`src/rtl/key_scan_ctrl_if.sv`:
```
// Hit-event channel from key_scan_ctrl to the judge logic.
// Handshake: a transfer happens on a clk edge where evt_valid && evt_ready; while evt_valid && !evt_ready the master holds evt_valid and evt_lane stable.
interface key_scan_ctrl_if #(
    parameter int LANES = 4
) ();
    localparam int LW = $clog2(LANES);

    logic          evt_valid;
    logic [LW-1:0] evt_lane;
    logic          evt_ready;

    modport master (output evt_valid, output evt_lane, input evt_ready);
    modport slave  (input evt_valid, input evt_lane, output evt_ready);
endinterface

```
`src/rtl/key_scan_ctrl.sv`:
```
// Four-lane button front end: synchronizer, shared sample tick, per-lane debounce,
// press detection, pending flags and a round-robin arbiter feeding one event channel.
module key_scan_ctrl #(
    parameter int LANES      = 4,
    parameter int SAMPLE_DIV = 100000,
    parameter int STABLE_CNT = 4
) (
    input  logic             clk,
    input  logic             rst_n,
    input  logic [LANES-1:0] btn_raw,
    input  logic             enable,
    output logic [LANES-1:0] lvl,
    output logic             overrun,
    key_scan_ctrl_if.master  evt
);
    localparam int LW = $clog2(LANES);
    localparam int DW = $clog2(SAMPLE_DIV);
    localparam int CW = $clog2(STABLE_CNT) + 1;
    localparam logic [DW-1:0] DIV_LAST = DW'(SAMPLE_DIV - 1);
    localparam logic [CW-1:0] CNT_LAST = CW'(STABLE_CNT - 1);

    logic [LANES-1:0] r_sync1, r_sync2;
    logic [DW-1:0]    r_div;
    logic [CW-1:0]    r_cnt [LANES];
    logic [LANES-1:0] r_lvl;
    logic [LANES-1:0] r_pend;
    logic [LW-1:0]    r_ptr;
    logic             r_evt_valid;
    logic [LW-1:0]    r_evt_lane;
    logic             r_overrun;

    logic             w_tick;
    logic [LANES-1:0] w_lvl_nxt;
    logic [CW-1:0]    w_cnt_nxt [LANES];
    logic [LANES-1:0] w_press;
    logic             w_slot_free;
    logic [LW-1:0]    w_scan_idx;
    logic [LW-1:0]    w_gnt_idx;
    logic             w_gnt_any;
    logic [LANES-1:0] w_gnt_mask;
    logic [LANES-1:0] w_pend_nxt;
    logic             w_overrun;

    assign w_tick      = (r_div == DIV_LAST);
    assign w_slot_free = !r_evt_valid || evt.evt_ready;

    // A lane's level flips only after STABLE_CNT consecutive ticks that disagree with it.
    always_comb begin
        w_lvl_nxt = r_lvl;
        for (int i = 0; i < LANES; i++) begin
            w_cnt_nxt[i] = r_cnt[i];
            if (w_tick) begin
                if (r_sync2[i] == r_lvl[i]) begin
                    w_cnt_nxt[i] = '0;
                end else if (r_cnt[i] == CNT_LAST) begin
                    w_lvl_nxt[i] = ~r_lvl[i];
                    w_cnt_nxt[i] = '0;
                end else begin
                    w_cnt_nxt[i] = r_cnt[i] + CW'(1);
                end
            end
        end
        w_press = w_lvl_nxt & ~r_lvl;
    end

    always_comb begin
        w_scan_idx = '0;
        w_gnt_idx  = '0;
        w_gnt_any  = 1'b0;
        for (int k = 1; k <= LANES; k++) begin
            w_scan_idx = LW'((int'(r_ptr) + k) % LANES);
            if (!w_gnt_any && r_pend[w_scan_idx]) begin
                w_gnt_any = 1'b1;
                w_gnt_idx = w_scan_idx;
            end
        end
        if (!enable || !w_slot_free) begin
            w_gnt_any = 1'b0;
        end
    end

    // A press on the lane being granted this cycle re-arms it instead of counting as lost.
    always_comb begin
        w_gnt_mask = w_gnt_any ? ({{(LANES-1){1'b0}}, 1'b1} << w_gnt_idx) : '0;
        if (!enable) begin
            w_pend_nxt = '0;
            w_overrun  = 1'b0;
        end else begin
            w_pend_nxt = (r_pend & ~w_gnt_mask) | w_press;
            w_overrun  = |(w_press & r_pend & ~w_gnt_mask);
        end
    end

    always_ff @(posedge clk or negedge rst_n) begin
        if (!rst_n) begin
            r_sync1     <= '0;
            r_sync2     <= '0;
            r_div       <= '0;
            r_lvl       <= '0;
            r_pend      <= '0;
            r_ptr       <= LW'(LANES - 1);
            r_evt_valid <= 1'b0;
            r_evt_lane  <= '0;
            r_overrun   <= 1'b0;
            for (int i = 0; i < LANES; i++) begin
                r_cnt[i] <= '0;
            end
        end else begin
            r_sync1   <= btn_raw;
            r_sync2   <= r_sync1;
            r_div     <= w_tick ? '0 : r_div + DW'(1);
            r_lvl     <= w_lvl_nxt;
            r_pend    <= w_pend_nxt;
            r_overrun <= w_overrun;
            for (int i = 0; i < LANES; i++) begin
                r_cnt[i] <= w_cnt_nxt[i];
            end
            if (!enable) begin
                r_evt_valid <= 1'b0;
            end else if (w_slot_free) begin
                r_evt_valid <= w_gnt_any;
                if (w_gnt_any) begin
                    r_evt_lane <= w_gnt_idx;
                    r_ptr      <= w_gnt_idx;
                end
            end
        end
    end

    assign lvl           = r_lvl;
    assign overrun       = r_overrun;
    assign evt.evt_valid = r_evt_valid;
    assign evt.evt_lane  = r_evt_lane;

endmodule
```
`src/flat_wrapper.sv`:
```
// flat-port wrapper written by rule: the top's interface ports become plain ports
module key_scan_ctrl_flat 
#(
    parameter int LANES      = 4,
    parameter int SAMPLE_DIV = 100000,
    parameter int STABLE_CNT = 4
)
  (clk, rst_n, btn_raw, enable, lvl, overrun, evt_evt_valid, evt_evt_lane, evt_evt_ready);
  key_scan_ctrl_if #(.LANES(LANES)) evt_i ();
  input  logic clk;
  input  logic rst_n;
  input  logic [LANES-1:0] btn_raw;
  input  logic enable;
  output logic [LANES-1:0] lvl;
  output logic overrun;
  output wire logic [$bits(evt_i.evt_valid)-1:0] evt_evt_valid;
  output wire logic [$bits(evt_i.evt_lane)-1:0] evt_evt_lane;
  input wire logic [$bits(evt_i.evt_ready)-1:0] evt_evt_ready;
  assign evt_evt_valid = evt_i.evt_valid;
  assign evt_evt_lane = evt_i.evt_lane;
  assign evt_i.evt_ready = evt_evt_ready;
  key_scan_ctrl #(.LANES(LANES), .SAMPLE_DIV(SAMPLE_DIV), .STABLE_CNT(STABLE_CNT)) u_core (.clk(clk), .rst_n(rst_n), .btn_raw(btn_raw), .enable(enable), .lvl(lvl), .overrun(overrun), .evt(evt_i));
endmodule
```
`config.mk`:
```
export PLATFORM = ihp-sg13g2
export DESIGN_NAME = key_scan_ctrl_flat
export DESIGN_NICKNAME = d
export VERILOG_FILES = /design/src/rtl/key_scan_ctrl_if.sv /design/src/rtl/key_scan_ctrl.sv /design/src/flat_wrapper.sv
export SDC_FILE = /design/constraint.sdc
export NUM_CORES = 1
export LEC_CHECK = 0
export ABC_AREA = 1
export BUFFER_PORTS_ARGS = -buffer_cell sg13g2_buf_2
export CORE_UTILIZATION = 28
export CTS_CLUSTER_DIAMETER = 40
export CTS_CLUSTER_SIZE = 7
export DETAILED_ROUTE_END_ITERATION = 7
export REMOVE_ABC_BUFFERS = 1
export SLEW_MARGIN = 0
export SYNTH_ARGS = -nofsm -noshare
export SYNTH_HDL_FRONTEND = slang
export SYNTH_SLANG_ARGS = --single-unit
```
`constraint.sdc`:
```
create_clock -name clk -period 1.3 [get_ports clk]
set_clock_uncertainty 0.05 [all_clocks]
set_input_delay 0.065 -clock clk [delete_from_list [all_inputs] [get_ports clk]]
set_output_delay 0.065 -clock clk [all_outputs]
set_load 0.05 [all_outputs]
```
* After elaboration in Yosys (flattened, before gate mapping) *
Index checks and enable logic that the tools add are counted.

word-level totals
  bits in registers = 51
  bits of input ports = 8
  output and inout port bits = 8
  word-level logic and storage cells = 104

operators by class
  $add $sub $neg = 9
  magnitude comparators = 4
  eq/ne operators = 10
  shift operators = 1
  mux-type cells = 43
  bitwise logic cells = 11
  reduce and logical (&&, ||, !) cells = 13

operators with widths
  cell                   count
  $mux 1                 24
  $mux 3                 8
  $add 17x1->17 const B  1
  $eq 17x17->1 const B   1
  $mux 17                1
  $and 4x4->4            4
  $add 3x1->3 const B    4
  $eq 3x2->1 const B     4
  $lt 2x3->1 const B     4
  $bmux 1 s2             4
  $mux 2                 4
  $mux 4                 2
  $not 4->4              2
  $logic_not 1->1        6
  $add 2x1->2 const B    2
  $add 2x2->2 const B    2
  $eq 1x1->1             4
  $not 1->1              4
  $or 4x4->4             1
  $reduce_or 4->1        1
  $shl 1x2->4 const A    1
  $logic_and 1x1->1      3
  $reduce_and 3->1       1
  $logic_or 1x1->1       2
  $ne 2x1->1 const B     1

* Logic depth before layout (Yosys ltp) *
Gate-level depths: netlist (run 1).

  depth in word-level cells = 19
  gate-level depth with buffers = 15
  mapped depth without buffers = 14

* Least setup slack after synthesis (run 1) *
OpenSTA, ideal clock, no wires.

  kind = reg-to-reg
  start point = register u_core.r_div[0]
  end point = register u_core.r_div[16]
  setup time = 0.119 ns
  data arrival time = 1.237 ns
  slack = -0.106 ns
  stages on the path, launching flop included = 12
  clock period less this slack = 1.406 ns
  path through = dfrbpq_1 > nand2_2 > nor2b_2 > nand2_2 > nor2b_2 > nand2_2 > nor4_2 > nand4_1 > nor3_2 > nand3_1 > nand2_1 > nor2_1

on the way
  cells in the longest elaborated chain, start to end = 2

ends and longest elaborated chain
  item                                                  RTL line                                   RTL
  from (decl)                                           key_scan_ctrl.sv:23                        logic [DW-1:0] r_div;
  from (signal assigned)                                key_scan_ctrl.sv:111                       r_div <= w_tick ? '0 : r_div + DW'(1);
  $add 17x1->17 / $eq 17x17->1 (equally long branches)  key_scan_ctrl.sv:111, key_scan_ctrl.sv:44
  $mux 17 (*)                                           key_scan_ctrl.sv:111

Mark *: on every way between the ends. The rest lies on a longest branch, timed or not.
A chain may end at the register's enable or synchronous reset.

* Worst setup path in the final report (run 1) *
  start point = register u_core.r_div[0]
  end point = register u_core.r_div[15]

Same word-level chain as after synthesis.

==> results.py, run 1 <==
metrics = {
    "outcome": {
        "status": "complete, but fails checks",
        "violations": "setup timing",
    },
    "placed_design": {
        "place_congestion": 0.4657,
        "hpwl_um": 5107,
        "portBuffers": 15,
    },
    "cells_and_area": {
        "fill_cells": 971,
        "layout-drive-gt1-share_pct": 25.99,
        "seq_area_um2": 2502,
        "syn_to_final_growth_pct": 28.61,
        "multiInputGateArea_um2": 1796,
        "fin_nets": 382,
        "n_antenna_cell": 0,
    },
    "cts": {
        "cts_root_buf": "buf_4",
        "clock-sinks": 51,
        "cts_buffer_depth": 2,
        "h-tree-depth": 3,
        "cts_buffers": 9,
        "cts_tree": "built",
        "clkTransAtPathRegs_ns": 0.05,
        "clock_latency_ns": 0.23,
    },
    "sta": {
        "fin_ws_ns": -0.07015,
        "setup_viol": 4,
        "worst_pin_slew_ns": 0.2280,
        "layout_min_cycle_time_ns": 1.370,
        "grt_setup_unrepaired": "true",
        "slew-limit-headroom_pct": 90.91,
        "min_period_over_period_pct": 105.4,
        "drv_fanout": 0,
        "tns_ns": -0.1475,
        "slew_viol_final": 0,
        "hold_viol_final": 0,
        "max_freq_ghz": 0.7298,
        "hold-worst-slack_ns": 0.02532,
    },
    "setup_path": {
        "start_kind": "flip-flop",
        "r2r_start": "u_core.r_div[0]",
        "crit_path_max_fanout": 5,
        "cp.required_ns": 1.37,
        "critPathLaunch": "u_core.r_div[0]",
        "timing_worst_setup_path_type": "reg -> reg",
        "reg2reg_slack_ns": -0.07,
        "end_kind": "flip-flop",
        "cp.arrival_ns": 1.44,
    },
    "synth": {
        "synthTopCellsByCount": "51 x dfrbpq_1, 38 x nand2_1, 34 x inv_1",
        "ys_ff_latch": 51,
        "ys_top_cells_by_area": "dfrbpq_1 58%, nand2_1 6.4%, nor2_1 5.4%",
        "yosysUniqueCellTypes": 25,
        "netlist_instances": 261,
        "seq_area_frac_synth_pct": 57.86,
        "synth.most_common_cell": "dfrbpq_1",
        "synthesis.area_um2": 4318,
        "synth-main-ff-cell": "dfrbpq_1",
        "synth_top_area_share_pct": 57.86,
        "avgSynthCellArea_um2": 16.55,
        "yosysWarningCount": 1,
        "yosysTopAreaCell": "dfrbpq_1",
    },
    "routing": {
        "wl_metal2_um": 4352,
        "ant_nets": 0,
        "wl_metal4_um": 60,
        "vias": 1982,
        "drtIter0Drc": 82,
        "wl_per_cell_um": 19.12,
        "dr.pass1.iters": 4,
        "drc": 0,
        "highest_layer": "Metal4",
        "route.metal3.wl_um": 2796,
        "wl_um": 7209,
        "viasPerCell": 5.257,
    },
    "floorplan": {
        "rows": 32,
        "taps": 0,
        "coreArea_um2": 14980,
        "fp.dieH_um": 159.2,
        "die_x_um": 159.2,
        "die_area_um2": 25340,
        "ios": 16,
        "start_util_pct": 28.83,
    },
    "global_routing": {
        "grt_usage_pct": 4.018,
        "grt_antenna_before_repair": 0,
        "grt_pass1_vias": 2016,
        "grt_max_degree": 9,
        "grt_first_pass_wirelength_um": 11820,
        "overflow": 0,
    },
    "pwr": {
        "leakagePower_nw": 611.3,
        "power_density_nw_per_um2": 688.8,
        "irDropWorstVdd_mv": 9.989,
    },
    "job": {
        "drv_cap": 0,
    },
    "worst_hold_path": {
        "min_path_type": "in -> async",
    },
}
sequential cells by signal, summed over array words and instances, names as in the netlist:
name                  count
u_core.evt.evt_lane       2
u_core.evt.evt_valid      1
u_core.lvl                4
u_core.overrun            1
u_core.r_cnt             12
u_core.r_div             17
u_core.r_pend             4
u_core.r_ptr              2
u_core.r_sync1            4
u_core.r_sync2            4
cell families after synthesis:
kind of cell / synth area share, %
flops: 57.86
buf+inv: 5.042
simple gates: 24.08
mux: 1.261
xor+xnor: 4.706
compound gates: 7.059
power breakdown:
part / total, W / switching [W] / internal, W
logic: 0.000972 / 0.000570 / 0.000402
registers: 0.00224 / 0.0000427 / 0.00220
clock network: 0.000609 / 0.000342 / 0.000267
total: 0.00383 / 0.000955 / 0.00287
worst max-delay path, stage by stage, from the launching register on:
cell and delay [ns]:
dfrbpq_1 0.19, nand2_2 0.06, nor2b_2 0.06, nand2_2 0.06, nor2b_2 0.08, nand2_2 0.07, nor4_2 0.12, nand4_1 0.17
nor3_2 0.17, buf_1 0.12, o21ai_1 0.06, nor2b_1 0.05
timing repair:
action | CTS | global route
pin swaps | 1 | 8
endpoints found under the setup margin | 12 | 26
hold endpoints to repair | 6 | 0
setup buffers | 12 | 9
hold buffers | 6 | 0
resized for setup | 17 | 45
worst paths after layout:
check                                    end  cells after the start
max                         u_core.r_div[15]                     11
min                        u_core.r_sync1[0]                      1
max reg2reg                 u_core.r_div[15]                     11
min reg2reg                u_core.r_sync2[3]                      0
max in group asynchronous    u_core.r_cnt[3]                      3
min in group clk           u_core.r_sync2[3]                      0
per-layer routing:
layer   GRT usage, %  vias up
Metal4             0        0
Metal5             0        -
Metal2         10.82      846
Metal1             -     1115
Metal3         5.857       21
layout make-up:
type                    count  share of cell area (%)
flip-flops and latches     51                   45.05
inverters                  35                   3.692
clock buffers               9                   2.352
clock inverters             5                  0.4900
multi-input cells         172                   32.34
repair buffers            105                   16.07
cell usage in the layout, fill, tap and decap left out, types with 6 or more instances in the layout:
cell type	count
a21oi_1	19
buf_1	68
buf_2	29
buf_4	10
dfrbpq_1	49
dlygate4sd3_1	6
inv_1	34
nand2_1	24
nand2_2	17
nand3_1	9
nor2_1	17
nor2_2	15
nor2b_1	8
nor3_1	9
nor3_2	7
xnor2_1	10
through the flow:
step | area (um^2) | util, % | power (W) | setup slack [ns] | instances
finish | 5554 | 37.08 | 0.003825 | -0.07015 | 377
CTS | 5354 | 35.74 | 0.003645 | -0.04727 | 374
global route | 5554 | 37.08 | 0.003998 | -0.2089 | 377
detailed placement | 4942 | 32.99 | 0.002940 | -0.1877 | 342
global placement | 4942 | 32.99 | 0.002923 | -0.1664 | 342
floorplan | 4293 | - | 0.002694 | -0.1326 | 258
No activity file was read; power rests on OpenSTA's default activity.
==> run 2: changes to the inputs <==
==> constraint.sdc (replaced) <==
create_clock -name clk -period 1.4 [get_ports clk]
set_clock_uncertainty 0.05 [all_clocks]
set_input_delay 0.07 -clock clk [delete_from_list [all_inputs] [get_ports clk]]
set_output_delay 0.07 -clock clk [all_outputs]
set_load 0.05 [all_outputs]
==> run 2 against run 1 <==
Compared with the run above: the run still ends with setup timing unresolved; total power fell by 13%; critical path depth is 2 higher; critical endpoint is now u_core.overrun; worst setup slack improved by 0.055 ns; global-route usage shrank 0.34 points; register-to-register slack improved by 0.05 ns; largest power group unchanged; cell area fell by 6.1%; fmax decreased by 3.2%; first-iteration DRC count decreased by 15%; clock power shrank 7.7%; via count down 2.7%; non-clock buffer count is 23 lower; clock-buffer cell count stayed put.
==> results.py, run 2 (synthesis results as in run 1) <==
metrics = {
    "cts": {
        "clock-sinks": 51,
        "cts_tree": "built",
        "cts_buffers": 9,
        "clock_latency_ns": 0.23,
        "h-tree-depth": 3,
        "cts_buffer_depth": 2,
        "clkTransAtPathRegs_ns": 0.05,
        "cts_root_buf": "buf_4",
    },
    "floorplan": {
        "rows": 32,
        "die_x_um": 159.2,
        "die_area_um2": 25340,
        "fp.dieH_um": 159.2,
        "taps": 0,
        "start_util_pct": 28.83,
        "coreArea_um2": 14980,
        "ios": 16,
    },
    "outcome": {
        "violations": "setup timing",
        "status": "complete, but fails checks",
    },
    "pwr": {
        "leakagePower_nw": 628.8,
        "irDropWorstVdd_mv": 13.70,
        "combPwrFrac_pct": 20.2,
        "seqPwrFrac_pct": 62.9,
        "power_density_nw_per_um2": 635.9,
        "switchingPower_w": 0.0007685,
        "fin_total_pwr_w": 0.003317,
        "swShare_pct": 23.17,
        "pwr-share-clk_pct": 16.9,
        "p_int_w": 0.002548,
    },
    "setup_path": {
        "slowest_stage": "dfrbpq_2",
        "crit_path_max_fanout": 7,
        "critPathMaxStageDelay_ns": 0.22,
        "end_kind": "flip-flop",
        "start_kind": "flip-flop",
        "cp.arrival_ns": 1.49,
        "cp_top_family": "simple AND/OR/NAND/NOR gates",
        "cp.required_ns": 1.47,
        "crit_chain": "buf_1 > xnor2_1 > nor2_1 > nor2_1 > inv_1 > nor2_1 > nand2_1 > a21oi_1 > nand2_1 > nand3_1 > nand2_1 > nor3_1 > nor2b_1",
        "worst-path-buf-inv": 2,
        "timing_worst_setup_path_type": "reg -> reg",
    },
    "global_routing": {
        "grt_usage_pct": 3.683,
        "use_metal4_pct": 0,
        "grt_antenna_before_repair": 0,
        "grt_max_degree": 9,
        "grt.busiest_layer": "Metal2",
        "grt_pass1_vias": 1948,
        "metal2_usage_pct": 9.611,
        "grt_use_metal3_pct": 5.599,
        "overflow": 0,
        "grt_first_pass_wirelength_um": 10970,
    },
    "sta": {
        "hold_viol_final": 0,
        "fin_ws_ns": -0.01516,
        "worst_pin_slew_ns": 0.2327,
        "slew_viol_final": 0,
        "drv_fanout": 0,
        "grt_setup_unrepaired": "true",
        "layout_min_cycle_time_ns": 1.415,
        "setup_viol": 1,
        "max_freq_ghz": 0.7066,
        "min_period_over_period_pct": 101.1,
        "hold-worst-slack_ns": 0.1468,
        "tns_ns": -0.01516,
        "slew-limit-headroom_pct": 90.72,
    },
    "routing": {
        "ant_nets": 0,
        "vias": 1928,
        "wl_per_cell_um": 18.45,
        "dr.pass1.iters": 4,
        "drtIter0Drc": 70,
        "viasPerCell": 5.446,
        "wl_um": 6533,
        "drc": 0,
    },
    "cells_and_area": {
        "top_regs": "u_core.r_div x17, u_core.r_cnt x12",
        "n_antenna_cell": 0,
        "mostFrequentLayoutCell": "buf_1",
        "fill_cells": 987,
        "top_register": "u_core.r_div",
        "layout-drive-gt1-share_pct": 16.10,
        "largest_reg_flops": 17,
        "most-common-layout-cells": "54 x buf_1, 46 x dfrbpq_1, 36 x inv_1, 36 x nand2_1, 28 x nor2_1",
        "layout.cells.non_filler": 354,
        "syn_to_final_growth_pct": 20.80,
        "fin_nets": 359,
    },
    "placed_design": {
        "hpwl_um": 5028,
        "portBuffers": 15,
        "placed_cells": 323,
        "place_congestion": 0.4637,
    },
    "job": {
        "drv_cap": 0,
    },
    "worst_hold_path": {
        "min_path_type": "reg -> reg",
    },
}
## run 2: layout make-up
type                    instances  area (um^2)  area share, %
flip-flops and latches         51         2508          48.07
multi-input cells             172         1657          31.76
repair buffers                 82        696.7          13.36
inverters                      35        197.8          3.791
clock buffers                   9        130.6          2.504
clock inverters                 5        27.22         0.5217
## run 2: through the flow
step / utilization (%) / cell area (um^2) / worst slack [ns]
after floorplan: - / 4293 / -0.03258
after global placement: 32.03 / 4797 / -0.05581
after detailed placement: 32.03 / 4797 / -0.1069
after CTS: 34.11 / 5109 / -0.0003410
after global routing: 34.82 / 5216 / -0.1349
final: 34.82 / 5216 / -0.01516
## run 2: routing by layer
layer / up-vias / wire, um
Metal3: 26 / 2714
Metal5: - / 0
Metal2: 838 / 3708
Metal4: 0 / 110
Metal1: 1064 / -
## run 2: power groups by stage
stage / clock [W] / sequential, W / combinational, W
floorplan: 0 / 0.00217 / 0.000336
finish: 0.000562 / 0.00209 / 0.000670
global route: 0.000645 / 0.00209 / 0.000743
global placement: 0 / 0.00211 / 0.000559
detailed placement: 0 / 0.00211 / 0.000576
CTS: 0.000586 / 0.00209 / 0.000620
## run 2: repair_timing
item                                    in CTS  in global routing
setup buffers                                2                  9
hold buffers                                 7                  0
pin swaps                                    0                  6
endpoints found under the hold margin        9                  0
endpoints found under the setup margin       3                 16
gates resized for setup                      6                 16
## run 2: worst paths after layout
kind	slack, ns	startpoint	depth (start not counted)	endpoint
max	-0.02	u_core.r_ptr[0]	13	u_core.overrun
min	0.15	u_core.r_sync1[2]	0	u_core.r_sync2[2]
max reg2reg	-0.02	u_core.r_ptr[0]	13	u_core.overrun
min in group asynchronous	0.36	rst_n	2	u_core.r_div[0]
max in group asynchronous	0.49	rst_n	4	u_core.evt.evt_lane[0]
min reg2reg	0.15	u_core.r_sync1[2]	0	u_core.r_sync2[2]
==> run 3: changes to the inputs <==
--- a/config.mk
+++ b/config.mk
@@ -12,6 +12,7 @@
 export CTS_CLUSTER_SIZE = 7
 export DETAILED_ROUTE_END_ITERATION = 7
 export REMOVE_ABC_BUFFERS = 1
+export SKIP_LAST_GASP = 1
 export SLEW_MARGIN = 0
 export SYNTH_ARGS = -nofsm -noshare
 export SYNTH_HDL_FRONTEND = slang
==> run 3 against run 2 <==
Compared with the run above: the run still ends with setup timing unresolved; hold slack unchanged; sequential share of layout area about the same; via count grew 0.41%; worst setup slack lost 0.0010 ns; register-to-register slack about the same; wire length shrank 0.14%; cell count unchanged; critical path depth unchanged; fmax about the same; utilization is essentially flat; clock-buffer cell count stayed put; largest power group unchanged.
==> results.py, run 3 (synthesis results as in run 1) <==
metrics = {
    "outcome": {
        "status": "complete, but fails checks",
        "violations": "setup timing",
    },
    "worst_hold_path": {
        "hold_depth": 0,
        "min_path_type": "reg -> reg",
        "min_from": "u_core.r_sync1[2]",
        "hold_end": "u_core.r_sync2[2]",
    },
    "cells_and_area": {
        "top_regs": "u_core.r_div x17, u_core.r_cnt x12",
        "layout-drive-gt1-share_pct": 15.25,
        "top_register": "u_core.r_div",
        "largest_reg_flops": 17,
        "mostFrequentLayoutCell": "buf_1",
        "n_antenna_cell": 0,
        "fin_util_pct": 34.79,
        "syn_to_final_growth_pct": 20.67,
        "most-common-layout-cells": "56 x buf_1, 47 x dfrbpq_1, 36 x inv_1, 36 x nand2_1, 28 x nor2_1",
        "fin_nets": 359,
    },
    "sta": {
        "fin_ws_ns": -0.01620,
        "hold-worst-slack_ns": 0.1468,
        "max_freq_ghz": 0.7061,
        "worst_pin_slew_ns": 0.2346,
        "slew_viol_final": 0,
        "hold_viol_final": 0,
        "setup_viol": 1,
        "min_period_over_period_pct": 101.2,
        "drv_fanout": 0,
        "slew-limit-headroom_pct": 90.65,
        "grt_setup_unrepaired": "true",
        "layout_min_cycle_time_ns": 1.416,
    },
    "routing": {
        "drtIter0Drc": 62,
        "wl_per_cell_um": 18.43,
        "wl_um": 6524,
        "drc": 0,
        "vias": 1936,
        "dr.pass1.iters": 4,
        "ant_nets": 0,
        "viasPerCell": 5.469,
    },
    "global_routing": {
        "grt_first_pass_wirelength_um": 10970,
        "overflow": 0,
        "grt_pass1_vias": 1948,
        "grt_max_degree": 9,
        "grt_antenna_before_repair": 0,
        "grt_usage_pct": 3.683,
    },
    "pwr": {
        "fin_total_pwr_w": 0.003312,
        "power_density_nw_per_um2": 635.5,
        "irDropWorstVdd_mv": 13.70,
        "leakagePower_nw": 629.0,
    },
    "floorplan": {
        "start_util_pct": 28.83,
        "fp.dieH_um": 159.2,
        "die_x_um": 159.2,
        "coreArea_um2": 14980,
        "rows": 32,
        "die_area_um2": 25340,
        "taps": 0,
        "ios": 16,
    },
    "cts": {
        "h-tree-depth": 3,
        "cts_buffer_depth": 2,
        "clkTransAtPathRegs_ns": 0.05,
        "clock-sinks": 51,
        "cts_tree": "built",
        "cts_root_buf": "buf_4",
        "clock_latency_ns": 0.23,
        "cts_buffers": 9,
    },
    "setup_path": {
        "timing_worst_setup_path_type": "reg -> reg",
        "cp.required_ns": 1.47,
        "crit_path_max_fanout": 7,
        "rr_worst_depth": 13,
        "start_kind": "flip-flop",
        "cp.arrival_ns": 1.49,
        "r2r-end": "u_core.overrun",
        "end_kind": "flip-flop",
        "r2r_start": "u_core.r_ptr[0]",
        "reg2reg_slack_ns": -0.02,
    },
    "placed_design": {
        "portBuffers": 15,
        "place_congestion": 0.4637,
        "hpwl_um": 5028,
    },
    "job": {
        "drv_cap": 0,
    },
}
## run 3: report_power, final
part           switching, W  internal, W
sequential        0.0000398      0.00205
combinational      0.000415     0.000249
clock              0.000313     0.000248
total              0.000768      0.00254
## run 3: metal layers
metal,global-route usage [%],wire (um)
Metal3,5.599,2716
Metal2,9.611,3681
Metal4,0,126
Metal5,0,0
## run 3: final cells by class
type | instances | area, um^2
inverters | 35 | 197.8
repair buffers | 82 | 693.1
clock inverters | 5 | 27.22
flip-flops and latches | 51 | 2506
clock buffers | 9 | 130.6
fillers | 988 | 9769
multi-input cells | 172 | 1657
## run 3: what timing repair did
action                     CTS  global route
hold buffers                 7             0
setup buffers                2             9
setup endpoints to repair    3            16
cloned                       0             0
resized for setup            6            13
pin swaps                    0             6
hold endpoints to repair     9             0
## run 3: through the flow
step | std cells | worst slack (ns) | setup TNS, ns | area, um^2
after floorplan | 258 | -0.03258 | -0.03864 | 4293
after global placement | 323 | -0.05581 | -0.05581 | 4797
after detailed placement | 323 | -0.1069 | -0.1088 | 4797
after CTS | 346 | -0.0003410 | -0.0003410 | 5109
after global routing | 354 | -0.1349 | -0.5974 | 5211
final | 354 | -0.01620 | -0.01620 | 5211
## run 3: worst max-delay path by stage
stage / from / endpoint / slack, ns / cells past startpoint
2_1_floorplan: u_core.r_ptr[0] / u_core.overrun / -0.03 / 13
3_3_place_gp: u_core.r_ptr[0] / u_core.overrun / -0.06 / 12
3_5_place_dp: u_core.r_ptr[0] / u_core.overrun / -0.11 / 12
4_1_cts: u_core.r_ptr[0] / u_core.overrun / -0.0003 / 14
5_1_grt: u_core.r_div[0] / u_core.r_div[16] / -0.13 / 10
6_report: u_core.r_ptr[0] / u_core.overrun / -0.02 / 13
## run 3: critical path, stage by stage (launching register included)
cell and delay, ns:
dfrbpq_2 0.22, buf_1 0.09, xnor2_1 0.12, nor2_1 0.08
nor2_1 0.14, inv_1 0.09, nor2_1 0.08, nand2_1 0.07
a21oi_1 0.09, nand2_1 0.08, nand3_1 0.05, nand2_1 0.05
nor3_1 0.08, nor2b_1 0.05
